<file path="src/rtl/wb_pkg.sv">
// Shared types and default source-index map for the register-file write-back stage.
package wb_pkg;

  typedef enum logic {
    IDLE = 1'b0,
    WAIT = 1'b1
  } wb_state_t;

  localparam int WB_SRC_ALU  = 0;
  localparam int WB_SRC_MEM  = 1;
  localparam int WB_SRC_LINK = 2;
  localparam int WB_SRC_IMM  = 3;

  // Select-index width; a single-source build still needs a 1-bit select port.
  function automatic int wb_sel_w(input int nsrc);
    return (nsrc > 1) ? $clog2(nsrc) : 1;
  endfunction

endpackage

</file>
<file path="src/rtl/wb_src_mux.sv">
// Combinational NSRC:1 result select over a packed source bus, flagging out-of-range indices.
module wb_src_mux
  import wb_pkg::*;
#(
  parameter  int WIDTH = 16,
  parameter  int NSRC  = 4,
  localparam int SEL_W = wb_sel_w(NSRC)
) (
  input  logic [NSRC*WIDTH-1:0] data_i,
  input  logic [SEL_W-1:0]      sel_i,
  output logic [WIDTH-1:0]      data_o,
  output logic                  sel_oob_o
);

  always_comb begin
    data_o    = '0;
    sel_oob_o = (int'(sel_i) >= NSRC);
    for (int i = 0; i < NSRC; i++) begin
      if (int'(sel_i) == i) begin
        data_o = data_i[i*WIDTH +: WIDTH];
      end
    end
  end

endmodule

</file>
<file path="src/rtl/writeback_stage.sv">
// Register-file write-back stage: selects the retiring result, defers memory-sourced
// results until read data arrives or a timeout expires, and drives a registered write strobe.
module writeback_stage
  import wb_pkg::*;
#(
  parameter  int WIDTH       = 16,
  parameter  int NSRC        = 4,
  parameter  int MEM_SRC     = WB_SRC_MEM,
  parameter  int RADDR_W     = 4,
  parameter  int MEM_TIMEOUT = 15,
  localparam int SEL_W       = wb_sel_w(NSRC)
) (
  input  logic                  clk,
  input  logic                  rst,
  input  logic                  in_valid,
  output logic                  in_ready,
  input  logic [SEL_W-1:0]      in_sel,
  input  logic [RADDR_W-1:0]    in_dest,
  input  logic [NSRC*WIDTH-1:0] in_data,
  input  logic                  mem_rvalid,
  input  logic [WIDTH-1:0]      mem_rdata,
  output logic                  rf_we,
  output logic [RADDR_W-1:0]    rf_waddr,
  output logic [WIDTH-1:0]      rf_wdata,
  output logic                  busy,
  output logic                  err_sel,
  output logic                  err_timeout
);

  localparam int CNT_W = $clog2(MEM_TIMEOUT + 1);

  wb_state_t          state_q, state_d;
  logic [CNT_W-1:0]   cnt_q, cnt_d;
  logic [RADDR_W-1:0] dest_q, dest_d;
  logic               rf_we_q, rf_we_d;
  logic [RADDR_W-1:0] rf_waddr_q, rf_waddr_d;
  logic [WIDTH-1:0]   rf_wdata_q, rf_wdata_d;
  logic               err_sel_q, err_sel_d;
  logic               err_to_q, err_to_d;

  logic [WIDTH-1:0]   mux_data;
  logic               mux_oob;
  logic               xfer;

  wb_src_mux #(
    .WIDTH (WIDTH),
    .NSRC  (NSRC)
  ) u_mux (
    .data_i    (in_data),
    .sel_i     (in_sel),
    .data_o    (mux_data),
    .sel_oob_o (mux_oob)
  );

  assign in_ready = (state_q == IDLE);
  assign xfer     = in_valid & in_ready;

  always_comb begin
    state_d    = state_q;
    cnt_d      = cnt_q;
    dest_d     = dest_q;
    rf_we_d    = 1'b0;
    rf_waddr_d = rf_waddr_q;
    rf_wdata_d = rf_wdata_q;
    err_sel_d  = 1'b0;
    err_to_d   = 1'b0;

    unique case (state_q)
      IDLE: begin
        if (xfer) begin
          if (mux_oob) begin
            err_sel_d = 1'b1;
          end else if (int'(in_sel) == MEM_SRC) begin
            dest_d  = in_dest;
            cnt_d   = '0;
            state_d = WAIT;
          end else begin
            rf_we_d    = 1'b1;
            rf_waddr_d = in_dest;
            rf_wdata_d = mux_data;
          end
        end
      end
      WAIT: begin
        // Read data arriving on the last counting cycle still beats the timeout.
        if (mem_rvalid) begin
          rf_we_d    = 1'b1;
          rf_waddr_d = dest_q;
          rf_wdata_d = mem_rdata;
          state_d    = IDLE;
        end else if (int'(cnt_q) == MEM_TIMEOUT - 1) begin
          err_to_d = 1'b1;
          state_d  = IDLE;
        end else if (cnt_q != '1) begin
          cnt_d = cnt_q + 1'b1;
        end
      end
      default: state_d = IDLE;
    endcase
  end

  always_ff @(posedge clk or posedge rst) begin
    if (rst) begin
      state_q    <= IDLE;
      cnt_q      <= '0;
      dest_q     <= '0;
      rf_we_q    <= 1'b0;
      rf_waddr_q <= '0;
      rf_wdata_q <= '0;
      err_sel_q  <= 1'b0;
      err_to_q   <= 1'b0;
    end else begin
      state_q    <= state_d;
      cnt_q      <= cnt_d;
      dest_q     <= dest_d;
      rf_we_q    <= rf_we_d;
      rf_waddr_q <= rf_waddr_d;
      rf_wdata_q <= rf_wdata_d;
      err_sel_q  <= err_sel_d;
      err_to_q   <= err_to_d;
    end
  end

  assign rf_we       = rf_we_q;
  assign rf_waddr    = rf_waddr_q;
  assign rf_wdata    = rf_wdata_q;
  assign busy        = (state_q == WAIT);
  assign err_sel     = err_sel_q;
  assign err_timeout = err_to_q;

endmodule

</file>
<file path="config.mk">
export PLATFORM = ihp-sg13g2
export DESIGN_NAME = writeback_stage
export DESIGN_NICKNAME = d
export VERILOG_FILES = /design/src/rtl/wb_pkg.sv /design/src/rtl/wb_src_mux.sv /design/src/rtl/writeback_stage.sv
export SDC_FILE = /design/constraint.sdc
export NUM_CORES = 1
export LEC_CHECK = 0
export BUFFER_PORTS_ARGS = -buffer_cell sg13g2_buf_4
export CORE_ASPECT_RATIO = 1.75
export CORE_MARGIN = 17
export CORE_UTILIZATION = 46
export CTS_CLUSTER_DIAMETER = 50
export DETAILED_ROUTE_END_ITERATION = 8
export GPL_TIMING_DRIVEN = 0
export PLACE_DENSITY = 0.8
export SLEW_MARGIN = 20
export SYNTH_ARGS = -nofsm -noshare
export SYNTH_HDL_FRONTEND = slang
export SYNTH_SLANG_ARGS = --single-unit
</file>
<file path="constraint.sdc">
create_clock -name clk -period 2 [get_ports clk]
set_input_delay 0.1 -clock clk [delete_from_list [all_inputs] [get_ports clk]]
set_output_delay 0.1 -clock clk [all_outputs]
set_load 0.05 [all_outputs]
</file>
==> results of run 1 <==
-- cell usage in the layout, fill, tap and decap left out, types with 2 or more instances in the layout --
cell and count:
buf_4 104, dfrbpq_1 31, buf_1 25, mux2_1 20, nor2_1 18, a21o_1 17, a221oi_1 16, nor3_2 10
o21ai_1 9, nor3_1 8, inv_1 7, a21oi_1 6, nand2_1 6, buf_8 5, buf_16 4, and2_1 4
nand3_1 4, nand2b_1 3, a22oi_1 2
-- power by group through the flow --
stage,clock [W],combinational [W],sequential (W)
2_1_floorplan,0,0.000202,0.00119
3_3_place_gp,0,0.000576,0.00105
3_5_place_dp,0,0.000600,0.00106
4_1_cts,0.000322,0.000600,0.00105
5_1_grt,0.000355,0.000634,0.00106
6_report,0.000311,0.000596,0.00105
-- per-stage QoR --
stage | std cells | setup slack [ps] | utilization (%) | power (W) | hold slack, ps
floorplan | 180 | 853 | - | 0.00140 | 231
global placement | 275 | 843 | 67.7 | 0.00163 | 275
detailed placement | 294 | 492 | 69.6 | 0.00166 | 281
CTS | 304 | 633 | 71.5 | 0.00197 | 67.6
global route | 304 | 540 | 71.5 | 0.00205 | 52.2
finish | 304 | 627 | 71.5 | 0.00196 | 81.2
-- final cells by class --
cell class,count,share of cell area (%)
sequential,31,29.9
multi-input combinational,126,29.9
timing repair buffer,114,29.9
buffer,16,6.93
clock buffer,9,2.57
inverter,6,0.643
tie,1,0.143
clock inverter,1,0.107
-- state kept, by name, indices dropped and copies added, names as in the netlist --
register	flops
dest_q	4
rf_we	1
busy	1
rf_waddr	4
rf_wdata	16
cnt_q	4
err_timeout	1
-- per-layer routing --
layer   part of all wire [%]  vias up
Metal4                   6.9        0
Metal2                    62      791
Metal1                     -      932
Metal5                     0        -
Metal3                    31       75
-- cell families after synthesis --
| logic type | synth area share (%) |
|---|---|
| AND/OR/NAND/NOR | 16.0 |
| AO/OA/AOI/OAI | 17.7 |
| flip-flops | 44.3 |
| buffers and inverters | 11.2 |
| multiplexers | 10.6 |
| other | 0.212 |
-- worst max-delay path, stage by stage (launching register included) --
cell	delay (ps)
dfrbpq_1	180
buf_2	80
buf_1	150
nor2b_2	60
a22oi_1	130
buf_8	130
buf_16	70
buf_1	230
nor3_2	100
a21o_1	120
-- final timing paths --
| kind | cells past startpoint | from | slack, ps | end |
|---|---|---|---|---|
| worst max-delay path | 9 | busy | 630 | rf_wdata[5] |
| worst min-delay path | 2 | in_dest[0] | 80 | dest_q[0] |
| worst max register to register | 9 | busy | 630 | rf_wdata[5] |
| worst min register to register | 2 | rf_waddr[0] | 290 | rf_waddr[0] |
| max in group asynchronous | 5 | rst | 1180 | dest_q[2] |
| min in group asynchronous | 3 | rst | 210 | rf_we |
==> metrics.md, run 1 <==
| Metric | Value |
|---|---|
| Ant. Diodes | `0` |
| Clk buf depth | `2` |
| Final Hold Violating Endpoints | `0` |
| Starting Density | `48.3%` |
| Maximum number of pins on one net before global-route repair | `9` |
| Die footprint | `14700 um2` |
| Metal4 WL post-DR | `648 um` |
| First-pass GRT wire length | `14000 um` |
| Net Switching | `0.000506 W` |
| Top post-synthesis cells by area | `dfrbpq_1 (44%), mux2_1 (11%), a221oi_1 (6.8%)` |
| Clock sinks | `31` |
| Synthesis-stage register bit count | `31` |
| Area post-placement | `4940 um2` |
| Die height | `148 um` |
| Antenna Nets Post-Route | `0` |
| Drt first pass iters | `4` |
| I/O pin cnt | `115` |
| Tap Count | `0` |
| Share of the synthesized area in the top cell type | `44.3%` |
| RSZ-0062 raised after global routing | `false` |
| Min-delay worst type | `input port to register` |
| Final Wtd Congestion | `0.505` |
| Max Fclk | `728 MHz` |
| Post-synth top cells | `dfrbpq_1 (31), mux2_1 (20), nor2_1 (18), a21o_1 (17), a221oi_1 (16)` |
| Most used DFF post-synth | `dfrbpq_1` |
| Initial antenna violation count | `0` |
| # fillers | `341` |
| Library cells used by synthesis | `23` |
| Syn Area/Cell | `19.0 um2` |
| Metal2 global-route usage | `28.4%` |
| Maximum VDD drop | `2.81 mV` |
| DR WL/cell | `30.9 um` |
| Setup Viol. Count Final | `0` |
| Hold Buf Count CTS | `0` |
| Initial DRC Count | `208` |
| Final setup TNS | `0 ps` |
| IO buf count | `95` |
| Worst-Skew Late Latency | `220 ps` |
| Switch share | `25.8%` |
| Cell Area, Synth | `3430 um2` |
| Multi-input combinational cell area | `1520 um2` |
| Avg Vias per Cell | `5.91` |
| Max_cap viols | `0` |
| Pwr Density | `385 nW/um2` |
| Num rows | `29` |
| Number of global-route vias before repair | `1925` |
| Count leader, synth | `dfrbpq_1` |
| Worst Clk Skew | `2.18 ps` |
| Final Critical Period | `1370 ps` |
| Clock slew at reported path FFs | `40 ps` |
| Pins Over Slew Limit | `0` |
| Area grow syn2layout | `48.2%` |
| Worst slew pin tran | `305 ps` |
| GRT busiest layer | `Metal2` |
| Gate power share | `30.5%` |
| Worst Setup Path Type | `register to register` |
| Clock power frac | `15.9%` |
| Flop pwr share | `53.7%` |
| Share of layout cells above drive strength 1 | `41.8%` |
| Post-Route WL | `9390 um` |
| Pint | `0.00145 W` |
| Status | `finished clean` |
| Final Cell Area | `5080 um2` |
| Arr. time, crit path | `1480 ps` |
| Total global routing overflow | `0` |
| Metal2 Wirelength | `5790 um` |
| Post-CTS Resized | `0` |
| Crit path launch type | `register` |
| Register area | `1520 um2` |
| WP data required | `2100 ps` |
| Crit-path max FO | `8` |
| GR Util Metal4 | `0.905%` |
| YS warnings | `1` |
| DRC | `0` |
| TritonCTS Buffers | `9` |
| CTS root buf | `buf_4` |
| Max-fanout violation count | `0` |
| CTS tree | `done` |
| Seq/Total Area, Yosys | `44.3%` |
| Cell count after synthesis | `180` |
| CTS HTree Levels | `3` |
| Post-synth net total | `270` |
| Post-synth top area cell | `dfrbpq_1` |
| Final #Nets | `395` |
| Fin crit share | `68.6%` |
| Routed wl Metal3 | `2960 um` |
| Dpl hpwl | `7940 um` |
| Relative slew margins | `87.8%` |
| Vias after detailed routing | `1798` |
| Post-CTS Setup Inserts | `0` |
| Leak | `171 nW` |
| Metal3 Use GR | `10.1%` |
| Critical Path End Type | `register` |
| Total track usage | `9.32%` |
| Chip Width | `99.3 um` |
| Core area | `7100 um2` |
(Power assumes the default switching activity.)
==> inputs of run 2 (changes only) <==
==> constraint.sdc (replaced) <==
create_clock -name clk -period 1.4 [get_ports clk]
set_input_delay 0.07 -clock clk [delete_from_list [all_inputs] [get_ports clk]]
set_output_delay 0.07 -clock clk [all_outputs]
set_load 0.05 [all_outputs]
==> metrics.md, run 2 (same netlist as run 1, synthesis figures left out) <==
| Metric | Value |
|---|---|
| Status | `finished clean` |
| Maximum number of pins on one net before global-route repair | `9 (unchanged)` |
| I/O pin cnt | `115 (unchanged)` |
| Worst slew pin tran | `306 ps (+0.148 ps)` |
| Core area | `7100 um2 (unchanged)` |
| Maximum VDD drop | `4.02 mV (+43%)` |
| WP data required | `1500 ps (-600 ps)` |
| IO buf count | `95 (unchanged)` |
| Worst Setup Path Type | `register to register` |
| Final setup TNS | `0 ps (unchanged)` |
| Final Hold Violating Endpoints | `0 (unchanged)` |
| Max stage delay on crit path | `180 ps (-50 ps)` |
| Worst Clk Skew | `2.18 ps (unchanged)` |
| Routed wl Metal3 | `2960 um (+0.10%)` |
| Pwr Density | `550 nW/um2 (+43%)` |
| Starting Density | `48.3% (unchanged)` |
| Avg Vias per Cell | `5.91 (-0.11%)` |
| Drt first pass iters | `4 (unchanged)` |
| Placed Cells | `294 (unchanged)` |
| Setup WS pre-CTS | `-77.8 ps (-570 ps)` |
| CP dominant cell by count | `buf_1` |
| Post-Route WL | `9390 um (about the same)` |
| Max_cap viols | `0 (unchanged)` |
| Clk buf depth | `2 (unchanged)` |
| Metal4 WL post-DR | `649 um (+0.15%)` |
| RSZ-0062 raised after global routing | `false` |
| CTS HTree Levels | `3 (unchanged)` |
| Number of global-route vias before repair | `1925 (unchanged)` |
| Total global routing overflow | `0 (unchanged)` |
| Die height | `148 um (unchanged)` |
| Die footprint | `14700 um2 (unchanged)` |
| Crit-path leading delay family | `buffers and inverters` |
| Setup ws final | `112 ps (-515 ps)` |
| Layout Cells excl Fill | `304 (unchanged)` |
| CTS tree | `done` |
| Net Switching | `0.000723 W (+43%)` |
| # fillers | `342 (+0.29%)` |
| Final Critical Period | `1290 ps (-85.2 ps)` |
| Switch share | `25.8% (about the same)` |
| Most common cell after layout, fill and taps aside | `buf_4` |
| Total track usage | `9.32% (unchanged)` |
| Leak | `171 nW (-0.19%)` |
| Clock slew at reported path FFs | `40 ps (about the same)` |
| Worst Path Buf+Inv | `5 (unchanged)` |
| Num rows | `29 (unchanged)` |
| Initial antenna violation count | `0 (unchanged)` |
| Fin crit share | `92.0% (+23 points)` |
| Chip Width | `99.3 um (unchanged)` |
| Pint | `0.00207 W (+43%)` |
| Slowest cell on the critical path | `dfrbpq_1` |
| Initial DRC Count | `206 (-0.96%)` |
| Area grow syn2layout | `48.3% (about the same)` |
| TritonCTS Buffers | `9 (unchanged)` |
| Arr. time, crit path | `1390 ps (-90 ps)` |
| Commonest cells after routing, fill and taps aside | `buf_4 (104), dfrbpq_1 (31), buf_1 (24)` |
| Crit-path max FO | `8 (unchanged)` |
| CTS root buf | `buf_4` |
| Max-fanout violation count | `0 (unchanged)` |
| Vias after detailed routing | `1796 (-0.11%)` |
| Tap Count | `0 (unchanged)` |
| Ant. Diodes | `0 (unchanged)` |
| Critical Path End Type | `register` |
| Dpl hpwl | `7940 um (unchanged)` |
| CP Cell Sequence | `buf_2 -> buf_1 -> nor2b_2 -> a22oi_1 -> buf_8 -> buf_16 -> buf_1 -> nor3_1 -> a21o_1` |
| Relative slew margins | `87.8% (about the same)` |
| DRC | `0 (unchanged)` |
| Post-CTS Setup Inserts | `0 (unchanged)` |
| Share of layout cells above drive strength 1 | `42.1% (+0.33 points)` |
| Worst-Skew Late Latency | `220 ps (about the same)` |
| Setup Viol. Count Final | `0 (unchanged)` |
| Clock power frac | `15.9% (about the same)` |
| Pins Over Slew Limit | `0 (unchanged)` |
| First-pass GRT wire length | `14000 um (unchanged)` |
| Crit path launch type | `register` |
| Antenna Nets Post-Route | `0 (unchanged)` |
| Min-delay worst type | `input port to register` |
| Final Wtd Congestion | `0.505 (unchanged)` |
| Max Fclk | `777 MHz (+6.6%)` |
| Clock sinks | `31 (unchanged)` |
| Final #Nets | `395 (unchanged)` |
| Metal2 Wirelength | `5780 um (about the same)` |
| Gate power share | `30.5% (about the same)` |
| Largest register FFs | `16 (unchanged)` |
| DR WL/cell | `30.9 um (about the same)` |
| Flop pwr share | `53.6% (about the same)` |
## run 2: changes by cell type in the layout (fill, tap and decap cells not counted)
cell,change
buf_1,-1
buf_2,+1
## run 2: repair_timing
item | CTS | global route
hold buffers | 0 | 0
resized for setup | 0 | 1
endpoints found under the setup margin | 0 | 8
## run 2: worst paths after layout
| kind | startpoint | endpoint | slack, ps | cells past startpoint |
|---|---|---|---|---|
| hold / removal | in_dest[0] | dest_q[0] | 50 | 2 |
| setup reg to reg | busy | rf_wdata[15] | 110 | 9 |
| setup / recovery | busy | rf_wdata[15] | 110 | 9 |
| max in group asynchronous | rst | dest_q[2] | 610 | 5 |
| hold reg to reg | rf_waddr[0] | rf_waddr[0] | 290 | 2 |
| min in group asynchronous | rst | rf_we | 180 | 3 |
## run 2: area by class of cell
class / count / area, um2 / share of cell area, %
plain buffers: 16 / 352 / 6.93
clock buffers: 9 / 131 / 2.57
clock inverters: 1 / 5.44 / 0.107
inverters: 6 / 32.7 / 0.643
multi-input cells: 126 / 1520 / 29.8
flip-flops and latches: 31 / 1520 / 29.9
tie cells: 1 / 7.26 / 0.143
repair buffers: 114 / 1520 / 29.9
## run 2: metal layers
| layer | vias up | part of all wire [%] | track usage [%] |
|---|---|---|---|
| Metal4 | 0 | 6.9 | 0.905 |
| Metal2 | 790 | 62 | 28.4 |
| Metal1 | 931 | - | - |
| Metal3 | 75 | 31 | 10.1 |
| Metal5 | - | 0 | 0 |
## run 2: per-stage QoR
stage	area, um2	util [%]	power [W]	hold slack, ps
4_1_cts	5080	71.5	0.00282	37.6
2_1_floorplan	3430	-	0.00199	201
3_5_place_dp	4940	69.6	0.00237	272
5_1_grt	5080	71.5	0.00293	22.2
6_report	5080	71.5	0.00280	51.2
3_3_place_gp	4810	67.7	0.00233	268
## run 2: power by group through the flow
stage	Sequential (W)	Clock [W]	Combinational [W]
floorplan	0.00170	0	0.000289
global placement	0.00151	0	0.000823
detailed placement	0.00151	0	0.000856
CTS	0.00150	0.000459	0.000858
global route	0.00152	0.000507	0.000906
finish	0.00150	0.000444	0.000852
==> inputs of run 3 (changes only) <==
--- a/config.mk
+++ b/config.mk
@@ -12,7 +12,7 @@
 export CTS_CLUSTER_DIAMETER = 50
 export DETAILED_ROUTE_END_ITERATION = 8
 export GPL_TIMING_DRIVEN = 0
-export PLACE_DENSITY = 0.8
+export PLACE_DENSITY = 0.81
 export SLEW_MARGIN = 20
 export SYNTH_ARGS = -nofsm -noshare
 export SYNTH_HDL_FRONTEND = slang
==> metrics.md, run 3 (same netlist as run 1, synthesis figures left out) <==
| Metric | Value |
|---|---|
| Most common cell after layout, fill and taps aside | `buf_4` |
| Relative slew margins | `87.0% (-0.83 points)` |
| Commonest cells after routing, fill and taps aside | `buf_4 (104), dfrbpq_1 (31), buf_1 (25)` |
| Tap Count | `0 (unchanged)` |
| Metal2 Wirelength | `5780 um (about the same)` |
| Minimum hold slack | `50.1 ps (-1.12 ps)` |
| Worst Setup Path Type | `register to register` |
| CTS HTree Levels | `3 (unchanged)` |
| Final Critical Period | `1330 ps (+37.5 ps)` |
| Max_cap viols | `0 (unchanged)` |
| Post-Route WL | `9310 um (-0.88%)` |
| Max-fanout violation count | `0 (unchanged)` |
| DR WL/cell | `30.6 um (-0.88%)` |
| Final Wtd Congestion | `0.492 (-2.7%)` |
| Total global routing overflow | `0 (unchanged)` |
| Clock slew at reported path FFs | `40 ps (about the same)` |
| Post-CTS Resized | `0 (unchanged)` |
| Metal4 WL post-DR | `557 um (-14%)` |
| Antenna Nets Post-Route | `0 (unchanged)` |
| Max Fclk | `755 MHz (-2.8%)` |
| Hold Buf Count CTS | `0 (unchanged)` |
| Vias after detailed routing | `1793 (-0.17%)` |
| Die height | `148 um (unchanged)` |
| Total track usage | `9.05% (-0.27 points)` |
| Multi-input combinational cell area | `1520 um2 (unchanged)` |
| Avg Vias per Cell | `5.90 (-0.17%)` |
| Crit path launch type | `register` |
| Final Hold Violating Endpoints | `0 (unchanged)` |
| Post-CTS Setup Inserts | `0 (unchanged)` |
| Largest register FFs | `16 (unchanged)` |
| # fillers | `335 (-2.0%)` |
| Die footprint | `14700 um2 (unchanged)` |
| Number of global-route vias before repair | `1881 (-2.3%)` |
| Worst slew pin tran | `326 ps (+20.9 ps)` |
| CTS root buf | `buf_4` |
| Initial DRC Count | `148 (-28%)` |
| Starting Density | `48.3% (unchanged)` |
| Fin crit share | `94.7% (+2.7 points)` |
| Share of layout cells above drive strength 1 | `41.8% (-0.33 points)` |
| IO buf count | `95 (unchanged)` |
| I/O pin cnt | `115 (unchanged)` |
| Crit-path max FO | `8 (unchanged)` |
| Final setup TNS | `0 ps (unchanged)` |
| Final #Nets | `395 (unchanged)` |
| Num rows | `29 (unchanged)` |
| Arr. time, crit path | `1430 ps (+40 ps)` |
| Critical Path End Type | `register` |
| Chip Width | `99.3 um (unchanged)` |
| Setup Viol. Count Final | `0 (unchanged)` |
| Drt first pass iters | `4 (unchanged)` |
| Register area | `1520 um2 (unchanged)` |
| Clock sinks | `31 (unchanged)` |
| Leak | `173 nW (+1.1%)` |
| Ant. Diodes | `0 (unchanged)` |
| Maximum number of pins on one net before global-route repair | `9 (unchanged)` |
| Core area | `7100 um2 (unchanged)` |
| CTS tree | `done` |
| WP data required | `1500 ps (about the same)` |
| RSZ-0062 raised after global routing | `false` |
| TritonCTS Buffers | `9 (unchanged)` |
| Worst Clk Skew | `4.37 ps (+2.19 ps)` |
| Status | `finished clean` |
| Worst-Skew Late Latency | `220 ps (about the same)` |
| First-pass GRT wire length | `13400 um (-3.9%)` |
| DRC | `0 (unchanged)` |
| Initial antenna violation count | `0 (unchanged)` |
| Routed wl Metal3 | `2970 um (+0.27%)` |
| Area grow syn2layout | `48.2% (about the same)` |
| Dpl hpwl | `7900 um (-0.59%)` |
| Maximum VDD drop | `4.06 mV (+0.96%)` |
| Min-delay worst type | `input port to register` |
| Pins Over Slew Limit | `0 (unchanged)` |
| Clk buf depth | `2 (unchanged)` |
| Pwr Density | `549 nW/um2 (-0.17%)` |
==> run 3: final cells by class <==
type,count,area share [%]
tie cells,1,0.143
inverters,6,0.643
clock inverters,1,0.107
repair buffers,114,29.9
plain buffers,16,6.93
flip-flops and latches,31,29.9
clock buffers,9,2.57
multi-input cells,126,29.9
==> run 3: path summary, 6_finish.rpt <==
kind | to | cells after the start | start | slack (ps)
setup / recovery | rf_wdata[5] | 9 | busy | 70
hold / removal | dest_q[3] | 2 | in_dest[3] | 50
setup reg to reg | rf_wdata[5] | 9 | busy | 70
hold reg to reg | rf_waddr[3] | 2 | rf_waddr[3] | 300
max in group asynchronous | dest_q[2] | 5 | rst | 630
min in group asynchronous | rf_we | 3 | rst | 190
==> run 3: routing by layer <==
metal   part of all wire (%)  global-route usage (%)  vias to the layer above
Metal1                     -                       -                      927
Metal2                    62                    26.8                      812
Metal3                    32                    10.6                       54
Metal4                   6.0                   0.679                        0
Metal5                     0                       0                        -
==> run 3: worst max-delay path, stage by stage (launching register included) <==
cell	delay, ps
dfrbpq_1	180
buf_2	80
buf_1	140
nor2b_2	60
a22oi_1	110
buf_8	120
buf_16	70
buf_1	230
nor3_2	90
a21o_1	120
==> run 3: per-stage QoR <==
stage | utilization (%) | worst slack [ps] | std cells | power, W | area [um2]
after floorplan | - | 253 | 180 | 0.00199 | 3430
after global placement | 67.7 | 287 | 275 | 0.00233 | 4810
after detailed placement | 69.6 | -89.8 | 294 | 0.00237 | 4940
after CTS | 71.5 | 80.0 | 304 | 0.00281 | 5080
after global routing | 71.5 | 10.3 | 304 | 0.00291 | 5080
final | 71.5 | 74.7 | 304 | 0.00279 | 5080
==> run 3: power breakdown <==
part	internal, W	total [W]	switching [W]
registers	0.00143	0.00150	0.0000717
logic	0.000410	0.000849	0.000439
clock network	0.000237	0.000443	0.000207
total	0.00207	0.00279	0.000718
